**src/rtl/instr_mem_loader.sv**
```systemverilog
// instr_mem_loader: receives a program image as a byte stream and writes it
// into the instruction memory as aligned little-endian 32-bit words.
//
// Stream: LEN_LO, LEN_HI (16-bit payload length L in bytes), then L bytes.
// With INSTR_LOADER_CHECKSUM_EN defined, one further byte must equal the
// XOR of all payload bytes, or the load ends in error.
//
// Ports:
//   clk_i, rst_i     clock, synchronous active-high reset
//   start_i          begin a session (honoured only in IDLE/DONE/ERR)
//   byte_i/byte_valid_i/byte_ready_o   byte stream handshake
//   wr_en_o/wr_addr_o/wr_data_o        instruction memory write port
//   busy_o           session in progress (holds the CPU)
//   done_o, err_o    level status of the last session
module instr_mem_loader #(
  parameter int MEM_SIZE = 4096,
  parameter int ADDR_W   = 12
) (
  input  logic              clk_i,
  input  logic              rst_i,
  input  logic              start_i,
  input  logic [7:0]        byte_i,
  input  logic              byte_valid_i,
  output logic              byte_ready_o,
  output logic              wr_en_o,
  output logic [ADDR_W-1:0] wr_addr_o,
  output logic [31:0]       wr_data_o,
  output logic              busy_o,
  output logic              done_o,
  output logic              err_o
);

`ifdef INSTR_LOADER_CHECKSUM_EN
  typedef enum logic [2:0] {
    S_IDLE, S_LEN_LO, S_LEN_HI, S_DATA, S_WRITE, S_DONE, S_ERR, S_CSUM
  } state_t;
`else
  typedef enum logic [2:0] {
    S_IDLE, S_LEN_LO, S_LEN_HI, S_DATA, S_WRITE, S_DONE, S_ERR
  } state_t;
`endif

  localparam logic [16:0] MEM_LIM = 17'(MEM_SIZE);

  state_t            state, nxt;
  logic [15:0]       len;
  logic [ADDR_W:0]   bcnt;   // payload bytes accepted so far
  logic [ADDR_W-1:0] addr;
  logic [31:0]       wbuf;
`ifdef INSTR_LOADER_CHECKSUM_EN
  logic [7:0]        csum;
`endif

  logic        accept;
  logic [15:0] len_full;
  logic        len_zero, len_bad, last_word;

  assign accept    = byte_valid_i && byte_ready_o;
  assign len_full  = {byte_i, len[7:0]};
  assign len_zero  = (len_full == 16'd0);
  assign len_bad   = ({1'b0, len_full} > MEM_LIM) || (len_full[1:0] != 2'b00);
  assign last_word = (17'(bcnt) == {1'b0, len});

  assign wr_addr_o = addr;
  assign wr_data_o = wbuf;

  always_comb begin
    nxt          = state;
    byte_ready_o = 1'b0;
    wr_en_o      = 1'b0;
    busy_o       = 1'b1;
    done_o       = 1'b0;
    err_o        = 1'b0;
    case (state)
      S_IDLE: begin
        busy_o = 1'b0;
        if (start_i) nxt = S_LEN_LO;
      end
      S_LEN_LO: begin
        byte_ready_o = 1'b1;
        if (accept) nxt = S_LEN_HI;
      end
      S_LEN_HI: begin
        byte_ready_o = 1'b1;
        if (accept) begin
`ifdef INSTR_LOADER_CHECKSUM_EN
          if (len_zero)     nxt = S_CSUM;
`else
          if (len_zero)     nxt = S_DONE;
`endif
          else if (len_bad) nxt = S_ERR;
          else              nxt = S_DATA;
        end
      end
      S_DATA: begin
        byte_ready_o = 1'b1;
        if (accept && bcnt[1:0] == 2'd3) nxt = S_WRITE;
      end
      S_WRITE: begin
        wr_en_o = 1'b1;
`ifdef INSTR_LOADER_CHECKSUM_EN
        nxt = last_word ? S_CSUM : S_DATA;
`else
        nxt = last_word ? S_DONE : S_DATA;
`endif
      end
      S_DONE: begin
        busy_o = 1'b0;
        done_o = 1'b1;
        if (start_i) nxt = S_LEN_LO;
      end
      S_ERR: begin
        busy_o = 1'b0;
        err_o  = 1'b1;
        if (start_i) nxt = S_LEN_LO;
      end
`ifdef INSTR_LOADER_CHECKSUM_EN
      S_CSUM: begin
        byte_ready_o = 1'b1;
        if (accept) nxt = (byte_i == csum) ? S_DONE : S_ERR;
      end
`endif
      default: nxt = S_IDLE;
    endcase
  end

  always_ff @(posedge clk_i) begin
    if (rst_i) begin
      state <= S_IDLE;
      len   <= '0;
      bcnt  <= '0;
      addr  <= '0;
      wbuf  <= '0;
`ifdef INSTR_LOADER_CHECKSUM_EN
      csum  <= '0;
`endif
    end else begin
      state <= nxt;
      case (state)
        S_IDLE, S_DONE, S_ERR: begin
          if (start_i) begin
            len  <= '0;
            bcnt <= '0;
            addr <= '0;
`ifdef INSTR_LOADER_CHECKSUM_EN
            csum <= '0;
`endif
          end
        end
        S_LEN_LO: if (accept) len[7:0] <= byte_i;
        S_LEN_HI: begin
          if (accept) begin
            len[15:8] <= byte_i;
            bcnt      <= '0;
            addr      <= '0;
          end
        end
        S_DATA: begin
          if (accept) begin
            // little-endian: byte index mod 4 selects the lane
            wbuf[{bcnt[1:0], 3'b000} +: 8] <= byte_i;
            bcnt <= bcnt + 1'b1;
`ifdef INSTR_LOADER_CHECKSUM_EN
            csum <= csum ^ byte_i;
`endif
          end
        end
        S_WRITE: addr <= addr + ADDR_W'(4);
        default: ;
      endcase
    end
  end

endmodule

```
**config.mk**
```make
export PLATFORM = asap7
export DESIGN_NAME = instr_mem_loader
export DESIGN_NICKNAME = d
export VERILOG_FILES = /design/src/rtl/instr_mem_loader.sv
export SDC_FILE = /design/constraint.sdc
export NUM_CORES = 1
export LEC_CHECK = 0
export BUFFER_PORTS_ARGS = -buffer_cell BUFx3_ASAP7_75t_R
export CORE_ASPECT_RATIO = 2
export CORE_UTILIZATION = 62
export CORNER = TC
export DETAILED_ROUTE_END_ITERATION = 8
export PLACE_DENSITY = 0.94
export SLEW_MARGIN = 15
export SYNTH_ARGS = -nofsm -noshare
export SYNTH_HDL_FRONTEND = slang
export SYNTH_SLANG_ARGS = --single-unit
```
**constraint.sdc**
```tcl
# times in ps, capacitances in fF
create_clock -name clk_i -period 465 [get_ports clk_i]
set_clock_uncertainty 20 [all_clocks]
set_input_delay 23.25 -clock clk_i [delete_from_list [all_inputs] [get_ports clk_i]]
set_output_delay 23.25 -clock clk_i [all_outputs]
set_load 1 [all_outputs]
```
# After elaboration in Yosys (flattened, before gate mapping)
# Cells that the tools add are included.
# W data, S select, Z words.
# word_totals
regBits	76
in_bits	12
out_inout_bits	49
wordCells	68
# op_classes
addsub	3
order_cmp	1
n_eq_ne	13
n_shift	2
muxes	25
reduce_logical	18
# op_table
op	count
$mux W13	3
$pmux W13 S3	1
$pmux W12 S3	1
$bwmux W32	1
$pmux W8 S2	2
$shift A8 B7 Y32 const A	1
$shiftx A8 B7 Y32	1
$mux W12	2
$mux W3	7
$eq A13 B16 Y1	1
$gt A16 B13 Y1 const B	1
$logic_not A16 Y1	1
$mux W16	1
$pmux W3 S5	1
$add A13 B1 Y13 const B	1
$add A12 B3 Y12 const B	1
$eq A3 B3 Y1 const B	3
$reduce_and A3 Y1	3
$mux W8	1
$ne A2 B2 Y1 const B	4
$reduce_and A4 Y1	2
$neg A5 Y7	1
$eq A3 B2 Y1 const B	2
$reduce_bool A2 Y1	3
other kinds (10)	17

# Logic depth before layout (Yosys ltp)
# Gate-level depths: netlist of run 1.
# logic_depth
ltp_word	7
ltp_mapped	9
depth_no_buf	6

# Least setup slack after synthesis of run 1
# OpenSTA, ideal clock, no wires.
# synth_timing
path_kind	register to register
startpoint	register state[1]
endpoint	register wbuf[15] (netlist: wr_data_o[15])
setup_ps	20.1
arrival_ps	288.9
required_time_ps	424.9
setup_slack_ps	135.9
path_stages_with_launch	10
n_path_buf	3
period_less_slack_ps	329.1
path_cell_list	DFFHQNx1 INVx5 AND3x2 NAND2x1 BUFx3 OR3x1 BUFx3 BUFx3 NAND2x1 OA211x2
# synth_between
elab_chain_cells	5
elab_cells_between_ends	7
classes_between	eq/ne: 3; mux: 1; reduce/logical: 3
# synth_lines
item	line	source
start: declaration	45	state_t state, nxt;
start signal: assignment	138	state <= nxt;
$eq A3 B2 Y1, or another cell as far along	74, 139	
$reduce_or A3 Y1 (no source line)	n/a	
$mux W1	74	case (state)
$logic_and A1 B1 Y1	58	assign accept = byte_valid_i && byte_ready_o;
$reduce_and A2 Y1 (no source line) (*)	n/a	
end signal: indexed assignment	161	wbuf[{bcnt[1:0], 3'b000} +: 8] <= byte_i;
end: declaration	49	logic [31:0] wbuf;
# Every way passes the cells marked *; elsewhere a longest branch is shown, timed or not.
# A chain may end at the register's enable or synchronous reset.

# Final worst setup path of run 1
# layout_timing
startpoint	register state[1]
endpoint	register wbuf[11] (netlist: wr_data_o[11])
# The elaborated chain is that of the path after synthesis.

==> results_tabular.tex, run 1 <==
\begin{tabular}{lr}
\hline
Metric & Value \\
\hline
\multicolumn{2}{l}{\textbf{Routing}} \\
\quad Residual DRC count & 0 \\
\quad Total Wirelength & $\sim$1.2 mm \\
\quad Post-route M2 wirelength & 358 µm \\
\quad Per-cell routed wire length & between 1.5 and 2 µm \\
\quad M3 routed WL & 708 µm \\
\quad Number of optimization iterations in the first detailed-route pass & 4 \\
\quad Number of vias after detailed routing & about 4300 \\
\quad Final ANT Viol Nets & 0 \\
\quad Per-cell via count in the routed design & 6.87 \\
\quad Length of routed M4 wiring & 89 µm \\
\quad Starting DRT DRC Count & just under 100 \\
\multicolumn{2}{l}{\textbf{Synth}} \\
\quad Mean post-synth cell area & 0.124 µm² \\
\quad Cell count after synthesis & 457 \\
\quad Share of Yosys cell area claimed by the top area cell type & 0.381 \\
\quad Ys async rst share & 0 \\
\quad Library cell occupying the most area in the post-synthesis netlist & DFFHQNx1 \\
\quad Count of yosys warnings during synthesis & 1 \\
\quad Most frequent cells after synthesis & 74 x DFFHQNx1, 65 x INVx1, 57 x NAND2x1 \\
\quad Register bit total from synthesis & 74 \\
\quad Mapped Area & 56.7 µm² \\
\quad Leading cell type by number of instances after synthesis & DFFHQNx1 \\
\quad Dominant synthesized flop cell & DFFHQNx1 \\
\quad Number of distinct library cells after synthesis & 36 \\
\quad Sequential cell area fraction in the yosys report & 0.381 \\
\quad Top post-synthesis cells by area & DFFHQNx1 38\%, NAND2x1 8.8\%, OA211x2 7.6\%, INVx1 5.0\%, OA21x2 4.7\% \\
\multicolumn{2}{l}{\textbf{Cells and area}} \\
\quad Antenna cell count & 0 \\
\quad Finished Cell Area & 65.6 µm² \\
\quad Synth-to-Final Area Change & 15.8\% \\
\quad Final Core Density & 0.740 \\
\quad Fraction of final layout cells with drive strength greater than 1 & 0.361 \\
\quad Post-Layout Cell Count & 621 \\
\quad Total number of nets in the final design & 530 \\
\multicolumn{2}{l}{\textbf{Die}} \\
\quad Area of the die & approximately 140 µm² \\
\quad Width of the die & 8.76 µm \\
\quad Io pins & approximately 60 \\
\quad Die Span Y & $\sim$16 µm \\
\quad Std-Cell Rows & 49 \\
\quad Initial cell density of the core & 0.640 \\
\quad Standard cell core area & 88.6 µm² \\
\multicolumn{2}{l}{\textbf{Critical path}} \\
\quad Max stage delay on crit path & 96 ps \\
\quad Critical path capture point type & flip-flop \\
\quad Ordered list of cells on the worst path & INVx5, AND3x2, NAND2x1, OR3x1, NAND2x1, OA211x2 \\
\quad Depth of the most critical reg-to-reg path & 6 \\
\quad Total buffers and inverters traversed by the critical path & 1 \\
\quad Worst setup path category & flip-flop to flip-flop \\
\quad Worst path slowest cell & DFFHQNx1 \\
\quad Family with the most delay on the worst path & simple AND/OR/NAND/NOR gates \\
\quad Crit path top cell by count & NAND2x1 \\
\quad CP Data Required Time & $\sim$500 ps \\
\quad Sort of element at the start of the critical path & flip-flop \\
\quad CP arrival & 416 ps \\
\quad Largest fanout on the critical path & 17 \\
\quad Cell count along the critical path & 6 \\
\multicolumn{2}{l}{\textbf{Global routing}} \\
\quad Via count of the first global-routing pass & 4068 \\
\quad Global-route wire length before repair & 1.95 mm \\
\quad Global route total overflow & 0 \\
\quad Pin count of the biggest net entering global routing & 41 \\
\quad Global-route total usage across every layer & 0.113 \\
\multicolumn{2}{l}{\textbf{Placed design}} \\
\quad Final Wtd Congestion & 0.562 \\
\quad Half-perimeter wire length of the detailed placement result & 856 µm \\
\quad Worst slack at placement & 86.0 ps \\
\quad Port Buffer Count & 58 \\
\quad Placed Area & 61.8 µm² \\
\quad Number of cells after detailed placement & slightly below 600 \\
\multicolumn{2}{l}{\textbf{CTS}} \\
\quad Clk Latency, worst-skew pair & $\sim$64 ps \\
\quad Clock transition at the register clock pins on the worst setup and hold paths after CTS & $\sim$26 ps \\
\quad Number of clock sinks seen by CTS & 74 \\
\quad Number of buffers inserted by post-CTS setup repair & 0 \\
\quad Post-CTS Resized & 0 \\
\quad TritonCTS clock tree & built \\
\quad Clk buf depth & 2 \\
\quad Cell chosen for the clock root & BUFx4 \\
\quad CTS Hold Buffers Added & 24 \\
\quad Number of clock buffers inserted by TritonCTS & 9 \\
\quad Maximum level of the CTS H-tree & 3 \\
\multicolumn{2}{l}{\textbf{Timing}} \\
\quad WHS & 3.09 ps \\
\quad Actual transition at the worst max-transition pin & 209 ps \\
\quad Final hold vios & 0 \\
\quad Number of slew-limit violations in the final report & 0 \\
\quad Final TNS setup & 0 ps \\
\quad Final critical delay including setup and external delays & approximately 380 ps \\
\quad Relative max-transition margin & 0.347 \\
\quad Fin worst setup slack & around 82 ps \\
\quad Fmax & $\sim$2600 MHz \\
\quad Final Setup Violations & 0 \\
\quad Part of the cycle the worst path needs & 0.824 \\
\quad RSZ-0062 raised after global routing & no \\
\multicolumn{2}{l}{\textbf{Min path}} \\
\quad Path category of the worst min-delay check & input port to flip-flop \\
\quad Worst hold stages & 5 \\
\multicolumn{2}{l}{\textbf{Pwr}} \\
\quad Proportion of power drawn by combinational gates & 0.314 \\
\quad Internal Power & 0.353 mW \\
\quad Power density normalized to cell area & slightly above 8000 mW/mm² \\
\quad Sequential share of power & 0.417 \\
\quad Static leakage & 64.0 nW \\
\quad Worst-case vdd ir drop & 2.06 mV \\
\quad Switch share & 0.336 \\
\quad P\_sw & 0.179 mW \\
\quad Part of the total power dissipated in the clock network & 0.269 \\
\quad Total power & 0.532 mW \\
\multicolumn{2}{l}{\textbf{Run status}} \\
\quad Run status & finished clean \\
\multicolumn{2}{l}{\textbf{Run}} \\
\quad Max-cap viol count & 0 \\
\hline
\end{tabular}
-- power by group through the flow --
| stage | sequential [mW] | clock, mW | combinational (mW) |
|---|---|---|---|
| after floorplan | 0.225 | 0 | 0.143 |
| after global placement | 0.230 | 0 | 0.159 |
| after detailed placement | 0.230 | 0 | 0.161 |
| after CTS | 0.222 | 0.143 | 0.166 |
| after global routing | 0.222 | 0.148 | 0.173 |
| final | 0.222 | 0.143 | 0.167 |
-- registers in the layout (all words and copies together), names as in the netlist --
signal / count
bcnt: 13
len: 16
state: 3
wr_addr_o: 10
wr_data_o: 32
-- placed cells by master, fill, tap and decap left out, types with 5 or more instances in the layout --
cell type and count:
NOR2x1 22, NAND2x1 57, AOI21x1 15, AOI211x1 6, OA21x2 26, XOR2x2 7, AND3x1 7, AO21x1 24
OA211x2 37, OR4x1 11, OR3x1 25, BUFx3 60, OR2x2 6, AND2x2 6, INVx1 65, BUFx2 25
BUFx4 9, OAI21x1 5, DFFHQNx1 74
-- layout make-up --
class	instances	area [µm²]
Clock buffer	12	1.63
Timing Repair Buffer	84	7.00
Inverter	68	3.08
Sequential cell	74	21.6
Fill cell	458	23.0
Tap cell	98	2.86
Tie cell	2	0.0875
Multi-Input combinational cell	279	29.0
Clock inverter	4	0.365
-- worst reg2reg max path, stage by stage (launching register included) --
cell,delay (ps)
DFFHQNx1,96
INVx5,29
AND3x2,43
NAND2x1,35
OR3x1,88
NAND2x1,30
OA211x2,31
-- worst paths after layout --
kind | from | endpoint | slack, ps
worst max-delay path | state[1] | wr_data_o[11] | 82
worst min-delay path | byte_i[4] | len[12] | 3
worst max register to register | state[1] | wr_data_o[11] | 82
worst min register to register | bcnt[4] | bcnt[4] | 47
-- cells by family after synthesis --
| kind of cell | synth area share |
|---|---|
| flip-flops | 0.381 |
| XOR/XNOR | 0.0286 |
| buffers and inverters | 0.107 |
| AND/OR/NAND/NOR | 0.230 |
| AO/OA/AOI/OAI | 0.253 |
| other | 0.000772 |
-- routing by layer --
layer	part of all wire	up-vias	GRT usage
M7	0	-	0
M6	0	0	0
M5	0.062	2	0.0543
M4	0.072	77	0.0300
M3	0.57	266	0.271
M2	0.29	2270	0.190
M1	-	1652	-
Power figures use the tool's default switching activity.
==> run 2, diff against run 1 <==
Settings changed: ABC_AREA set to 1, CORE_UTILIZATION 62 to 58, PLACE_DENSITY 0.94 to 0.9.
Clock period 465 ps to 360 ps, I/O delays scaled along.
==> run 2 against run 1 <==
  * Wire length decreased by 1.3%
  * Count of clock-buffer cells in the layout unchanged
  * Final area increased by 10%
  * Fmax rose by 8.9%
  * First-iteration DRC count shrank 13%
  * Core utilization fell by 1.4 points
  * Global-route usage down 0.96 points
  * Register-to-register slack got worse by 74 ps
  * Hold slack improved by 4.5 ps
  * Synthesized cell count is 7.9% higher
  * Critical path depth increased by 4
  * Largest cell class unchanged
==> results_tabular.tex, run 2 <==
\begin{tabular}{lr}
\hline
Metric & Value \\
\hline
\multicolumn{2}{l}{\textbf{CTS}} \\
\quad Cell chosen for the clock root & BUFx4 \\
\quad TritonCTS clock tree & built \\
\quad Number of clock sinks seen by CTS & 74 \\
\quad Clk buf depth & 2 \\
\quad Clock transition at the register clock pins on the worst setup and hold paths after CTS & between 20 and 30 ps \\
\quad Number of clock buffers inserted by TritonCTS & 9 \\
\quad Maximum level of the CTS H-tree & 3 \\
\quad Clk Latency, worst-skew pair & around 67 ps \\
\multicolumn{2}{l}{\textbf{Placed design}} \\
\quad Final Wtd Congestion & 0.539 \\
\quad Half-perimeter wire length of the detailed placement result & roughly 900 µm \\
\quad Port Buffer Count & slightly below 60 \\
\multicolumn{2}{l}{\textbf{Pwr}} \\
\quad Sequential share of power & 0.349 \\
\quad Static leakage & 72.2 nW \\
\quad P\_sw & between 0.2 and 0.3 mW \\
\quad Internal Power & 0.519 mW \\
\quad Worst-case vdd ir drop & 3.37 mV \\
\quad Power density normalized to cell area & 11300 mW/mm² \\
\quad Total power & a little over 0.8 mW \\
\quad Switch share & 0.364 \\
\quad Part of the total power dissipated in the clock network & 0.294 \\
\quad Proportion of power drawn by combinational gates & 0.357 \\
\multicolumn{2}{l}{\textbf{Timing}} \\
\quad Part of the cycle the worst path needs & 0.978 \\
\quad Fmax & 2840 MHz \\
\quad Final Setup Violations & 0 \\
\quad Final TNS setup & 0 ps \\
\quad RSZ-0062 raised after global routing & no \\
\quad Number of slew-limit violations in the final report & 0 \\
\quad Final hold vios & 0 \\
\quad Relative max-transition margin & 0.568 \\
\quad Final critical delay including setup and external delays & 352 ps \\
\quad Actual transition at the worst max-transition pin & 138 ps \\
\multicolumn{2}{l}{\textbf{Critical path}} \\
\quad End of the worst register-to-register path & len[9] \\
\quad CP Capture Point & len[9] \\
\quad Register-to-register setup slack & 8 ps \\
\quad Reg2Reg Launch Point & state[2] \\
\quad Critical path capture point type & flip-flop \\
\quad Max stage delay on crit path & between 70 and 80 ps \\
\quad CP arrival & 385 ps \\
\quad Crit path top cell by count & AOI21x1 \\
\quad Largest fanout on the critical path & 10 \\
\quad Family with the most delay on the worst path & compound AO/OA/AOI/OAI gates \\
\quad Worst path slowest cell & DFFHQNx2 \\
\quad Sort of element at the start of the critical path & flip-flop \\
\quad Depth of the most critical reg-to-reg path & 10 \\
\quad CP Data Required Time & 393 ps \\
\quad Cell count along the critical path & 10 \\
\quad Setup crit start & state[2] \\
\quad Worst setup path category & flip-flop to flip-flop \\
\quad Ordered list of cells on the worst path & INVx4, AOI21x1, AOI21x1, AOI21x1, BUFx3, AND2x4, NAND2x1, BUFx2, AOI21x1, BUFx2 \\
\quad Total buffers and inverters traversed by the critical path & 4 \\
\multicolumn{2}{l}{\textbf{Global routing}} \\
\quad Global-route total usage across every layer & 0.104 \\
\quad Via count of the first global-routing pass & between 4000 and 5000 \\
\quad Global route total overflow & 0 \\
\quad Global-route wire length before repair & 1.96 mm \\
\quad Pin count of the biggest net entering global routing & 53 \\
\multicolumn{2}{l}{\textbf{Cells and area}} \\
\quad Most frequent cells in the layout & 84 x INVx1, 72 x DFFHQNx1, 68 x BUFx3 \\
\quad Total number of nets in the final design & 603 \\
\quad Antenna cell count & 0 \\
\quad Most common cell after layout, fill and taps aside & INVx1 \\
\quad Number of flip-flops under the largest register name & 32 \\
\quad Final Core Density & 0.727 \\
\quad Synth-to-Final Area Change & 22.6\% \\
\quad Fraction of final layout cells with drive strength greater than 1 & 0.381 \\
\multicolumn{2}{l}{\textbf{Run}} \\
\quad Max-cap viol count & 0 \\
\multicolumn{2}{l}{\textbf{Die}} \\
\quad Std-Cell Rows & 52 \\
\quad Width of the die & 9.13 µm \\
\quad Standard cell core area & roughly 99 µm² \\
\quad Area of the die & between 100 and 150 µm² \\
\quad Die Span Y & 16.3 µm \\
\quad Io pins & 61 \\
\quad Initial cell density of the core & 0.593 \\
\multicolumn{2}{l}{\textbf{Synth}} \\
\quad Mean post-synth cell area & approximately 0.12 µm² \\
\quad Sequential cell area fraction in the yosys report & 0.366 \\
\quad Share of Yosys cell area claimed by the top area cell type & 0.366 \\
\quad Mapped Area & 58.9 µm² \\
\quad Register bit total from synthesis & 74 \\
\quad Ys async rst share & 0 \\
\quad Most frequent cells after synthesis & 84 x INVx1, 74 x DFFHQNx1, 57 x NAND2x1 \\
\quad Top post-synthesis cells by area & DFFHQNx1 37\%, NAND2x1 8.5\%, INVx1 6.2\%, OA21x2 5.5\%, NOR2x1 5.3\% \\
\quad Count of yosys warnings during synthesis & 1 \\
\quad Cell count after synthesis & 493 \\
\quad Library cell occupying the most area in the post-synthesis netlist & DFFHQNx1 \\
\quad Dominant synthesized flop cell & DFFHQNx1 \\
\quad Leading cell type by number of instances after synthesis & INVx1 \\
\quad Number of distinct library cells after synthesis & 32 \\
\multicolumn{2}{l}{\textbf{Routing}} \\
\quad Per-cell routed wire length & $\sim$1.7 µm \\
\quad Number of optimization iterations in the first detailed-route pass & 3 \\
\quad Residual DRC count & 0 \\
\quad Final ANT Viol Nets & 0 \\
\quad Per-cell via count in the routed design & roughly 6.2 \\
\quad Total Wirelength & approximately 1.2 mm \\
\quad Starting DRT DRC Count & between 80 and 90 \\
\quad Number of vias after detailed routing & between 4000 and 5000 \\
\multicolumn{2}{l}{\textbf{Min path}} \\
\quad Path category of the worst min-delay check & input port to flip-flop \\
\multicolumn{2}{l}{\textbf{Run status}} \\
\quad Run status & finished clean \\
\hline
\end{tabular}
[run 2: changes by cell type after synthesis, moves of 10 or more]
cell,previous run,this run
OR3x1,25,4
NOR2x1,22,36
BUFx2,25,13
OR4x1,11,1
OA211x2,37,17
AND2x2,6,31
AOI21x1,15,27
INVx1,65,84
AND3x1,7,19
[run 2: kinds of logic (layout without fill, tap and decap cells)]
family,after synthesis,count (layout),share of synthesized area
AO/OA/AOI/OAI,134,134,0.254
XOR/XNOR,7,7,0.0191
buffers and inverters,111,213,0.0988
flip-flops,74,74,0.366
other,1,2,0.000743
AND/OR/NAND/NOR,166,166,0.261
[run 2: power by group through the flow]
stage,logic [mW],registers [mW],clock network [mW]
2_1_floorplan,0.235,0.293,0
3_3_place_gp,0.275,0.295,0
3_5_place_dp,0.279,0.295,0
4_1_cts,0.290,0.284,0.240
5_1_grt,0.303,0.286,0.249
6_report,0.292,0.285,0.240
[run 2: worst min-delay path by stage]
stage / from / to / slack (ps) / depth (start not counted)
after floorplan: byte_i[2] / len[10] / 7 / 2
after global placement: byte_i[3] / len[11] / 29 / 3
after detailed placement: byte_i[6] / len[14] / 29 / 3
after CTS: rst_i / wr_addr_o[7] / 3 / 5
after global routing: byte_valid_i / bcnt[10] / 5 / 5
final: byte_valid_i / bcnt[10] / 8 / 5
[run 2: metrics by stage]
| step | worst slack, ps | hold WS [ps] | instance area [µm²] | std cells |
|---|---|---|---|---|
| global route | 2.89 | 4.88 | 72.2 | 700 |
| finish | 7.99 | 7.57 | 72.2 | 700 |
| CTS | 3.52 | 3.09 | 72.2 | 700 |
| detailed placement | 22.9 | 29.4 | 66.2 | 645 |
| floorplan | 36.9 | 7.14 | 58.9 | 494 |
| global placement | 29.9 | 29.2 | 66.2 | 645 |
[run 2: area by class of cell]
type                    count  area (µm²)
well taps                 104        3.03
repair buffers            107        8.79
clock inverters             4       0.904
tie cells                   2      0.0875
inverters                  90        4.08
multi-input cells         307        31.5
clock buffers              12        2.23
flip-flops and latches     74        21.6
fillers                   498        27.1
[run 2: worst reg2reg max path, stage delays in order (launching register included)]
cell and delay (ps):
DFFHQNx2 80, INVx4 15, AOI21x1 20, AOI21x1 29, AOI21x1 42, BUFx3 39
AND2x4 30, NAND2x1 12, BUFx2 21, AOI21x1 11, BUFx2 21
[run 2: repair_timing]
action	in CTS	in global routing
setup buffers	0	0
hold endpoints to repair	54	0
hold buffers	39	0
setup endpoints to repair	0	5
resized for setup	0	2
[run 2: per-layer routing]
metal / wire, µm / share of wire / track usage / vias to the layer above
M2: 370 / 0.30 / 0.178 / 2303
M5: 46 / 0.038 / 0.0352 / 0
M6: 0 / 0 / 0 / 0
M1: - / - / - / 1768
M3: 710 / 0.58 / 0.256 / 236
M4: 91 / 0.075 / 0.0269 / 48
M7: 0 / 0 / 0 / -
==> run 3, diff against run 2 <==
Settings changed: REMOVE_ABC_BUFFERS set to 1.
==> run 3 against run 2 <==
  * Wire length rose by 4.6%
  * Sequential power barely moved
  * Register-to-register slack gained 3 ps
  * Clock power down 34%
  * Sequential share of layout area grew 0.25 points
  * Highest routed layer unchanged
  * Hold slack got worse by 0.24 ps
  * Core utilization decreased by 0.70 points
  * Final area down 0.97%
==> results_tabular.tex, run 3 (same netlist as run 2, synthesis figures left out) <==
\begin{tabular}{lr}
\hline
Metric & Value \\
\hline
\multicolumn{2}{l}{\textbf{Run status}} \\
\quad Run status & finished clean \\
\multicolumn{2}{l}{\textbf{Global routing}} \\
\quad Pin count of the biggest net entering global routing & 34 \\
\quad Global-route wire length before repair & roughly 2.0 mm \\
\quad Global route total overflow & 0 \\
\quad Via count of the first global-routing pass & 4397 \\
\quad Global-route total usage across every layer & 0.107 \\
\multicolumn{2}{l}{\textbf{Timing}} \\
\quad Fmax & about 2900 MHz \\
\quad Final Setup Violations & 0 \\
\quad WHS & 7.33 ps \\
\quad Final TNS setup & 0 ps \\
\quad Actual transition at the worst max-transition pin & between 100 and 150 ps \\
\quad Number of slew-limit violations in the final report & 0 \\
\quad Final hold vios & 0 \\
\quad Relative max-transition margin & 0.667 \\
\quad Final critical delay including setup and external delays & roughly 350 ps \\
\quad Part of the cycle the worst path needs & 0.970 \\
\quad Fin worst setup slack & 10.8 ps \\
\multicolumn{2}{l}{\textbf{Run}} \\
\quad Max-cap viol count & 0 \\
\multicolumn{2}{l}{\textbf{CTS}} \\
\quad Number of clock buffers inserted by TritonCTS & 9 \\
\quad Clk buf depth & 2 \\
\quad TritonCTS clock tree & built \\
\quad Post-CTS Resized & 0 \\
\quad Clock transition at the register clock pins on the worst setup and hold paths after CTS & 26 ps \\
\quad Maximum level of the CTS H-tree & 3 \\
\quad Clk Latency, worst-skew pair & about 65 ps \\
\quad Number of clock sinks seen by CTS & 74 \\
\quad Cell chosen for the clock root & BUFx4 \\
\multicolumn{2}{l}{\textbf{Routing}} \\
\quad Final ANT Viol Nets & 0 \\
\quad Starting DRT DRC Count & 62 \\
\quad Number of vias after detailed routing & 4505 \\
\quad Per-cell routed wire length & 1.80 µm \\
\quad Total Wirelength & between 1 and 1.5 mm \\
\quad Per-cell via count in the routed design & 6.38 \\
\quad Number of optimization iterations in the first detailed-route pass & 4 \\
\quad Residual DRC count & 0 \\
\multicolumn{2}{l}{\textbf{Die}} \\
\quad Initial cell density of the core & 0.593 \\
\quad Std-Cell Rows & 52 \\
\quad Area of the die & 148 µm² \\
\quad Die Span Y & 16.3 µm \\
\quad Io pins & 61 \\
\quad Standard cell core area & 99.3 µm² \\
\quad Width of the die & $\sim$9 µm \\
\multicolumn{2}{l}{\textbf{Cells and area}} \\
\quad Sequential cell area & $\sim$22 µm² \\
\quad Antenna cell count & 0 \\
\quad Fraction of final layout cells with drive strength greater than 1 & 0.384 \\
\quad Area used by multi-input combinational logic & 31.5 µm² \\
\quad Total number of nets in the final design & 609 \\
\quad Synth-to-Final Area Change & 21.4\% \\
\quad Most frequent cells in the layout & 84 x INVx1, 74 x DFFHQNx1, 71 x BUFx3 \\
\quad Number of inserted filler cells in the final layout & 480 \\
\quad Most common cell after layout, fill and taps aside & INVx1 \\
\quad Number of flip-flops under the largest register name & 32 \\
\multicolumn{2}{l}{\textbf{Critical path}} \\
\quad Sort of element at the start of the critical path & flip-flop \\
\quad Register-to-register setup slack & 11 ps \\
\quad Largest fanout on the critical path & 11 \\
\quad CP Data Required Time & 391 ps \\
\quad CP arrival & 380 ps \\
\quad Critical path capture point type & flip-flop \\
\quad Worst setup path category & flip-flop to flip-flop \\
\multicolumn{2}{l}{\textbf{Placed design}} \\
\quad Port Buffer Count & 58 \\
\quad Worst slack at placement & between 9 and 10 ps \\
\quad Half-perimeter wire length of the detailed placement result & 957 µm \\
\quad Final Wtd Congestion & roughly 0.54 \\
\multicolumn{2}{l}{\textbf{Pwr}} \\
\quad Static leakage & 71.3 nW \\
\quad Total power & roughly 0.75 mW \\
\quad Worst-case vdd ir drop & 3.87 mV \\
\quad Power density normalized to cell area & 10500 mW/mm² \\
\multicolumn{2}{l}{\textbf{Min path}} \\
\quad Path category of the worst min-delay check & input port to flip-flop \\
\hline
\end{tabular}
-- run 3: cell types whose count changed in the layout (fill, tap and decap cells not counted) --
cell          before  now
INVx6              2    0
INVx5              0    4
BUFx6f             0    2
BUFx2             39   40
INVx3              2    3
CKINVDCx6p67       1    0
DFFHQNx1          72   74
DFFHQNx2           2    0
BUFx4f             0    1
BUFx3             68   71
BUFx24             3    0
-- run 3: worst paths after layout --
| check | from | end | depth (start not counted) |
|---|---|---|---|
| max | state[1] | bcnt[1] | 9 |
| min reg2reg | wr_data_o[25] | wr_data_o[25] | 2 |
| max reg2reg | state[1] | bcnt[1] | 9 |
| min | rst_i | wr_addr_o[10] | 5 |
-- run 3: layout make-up --
type                    instances  area share
inverters                      90      0.0571
flip-flops and latches         74       0.302
clock buffers                  10      0.0145
repair buffers                113       0.132
multi-input cells             307       0.440
well taps                     104      0.0424
clock inverters                 6      0.0112
tie cells                       2     0.00122
-- run 3: routing by layer --
layer	wire length, µm	up-vias	GRT usage
M1	-	1780	-
M2	377	2388	0.177
M3	734	264	0.262
M4	87	73	0.0253
M5	75	0	0.0500
M6	0	0	0
M7	0	-	0
-- run 3: stage by stage --
stage,instances,instance area [µm²],utilization
3_5_place_dp,648,66.5,0.670
5_1_grt,706,71.5,0.720
3_3_place_gp,648,66.5,0.670
2_1_floorplan,473,57.2,-
6_report,706,71.5,0.720
4_1_cts,704,71.3,0.718
-- run 3: worst max-delay path, stage by stage, from the launching register on --
cell and delay (ps):
DFFHQNx1 77, INVx2 24, NAND2x1 24, AOI21x1 36
NOR2x2 23, INVx3 18, AOI21x1 50, BUFx3 36
NAND2x1 10, AOI21x1 13
-- run 3: where the power goes --
group	internal, mW	leakage, nW	switching, mW
clock	0.0602	1.94	0.0973
sequential	0.270	16.2	0.0168
combinational	0.123	53.2	0.181
total	0.454	71.3	0.295
-- run 3: timing repair --
action,4_1_cts,5_1_grt
setup buffers,0,2
hold buffers,40,0
setup endpoints to repair,0,2
endpoints found under the hold margin,58,0
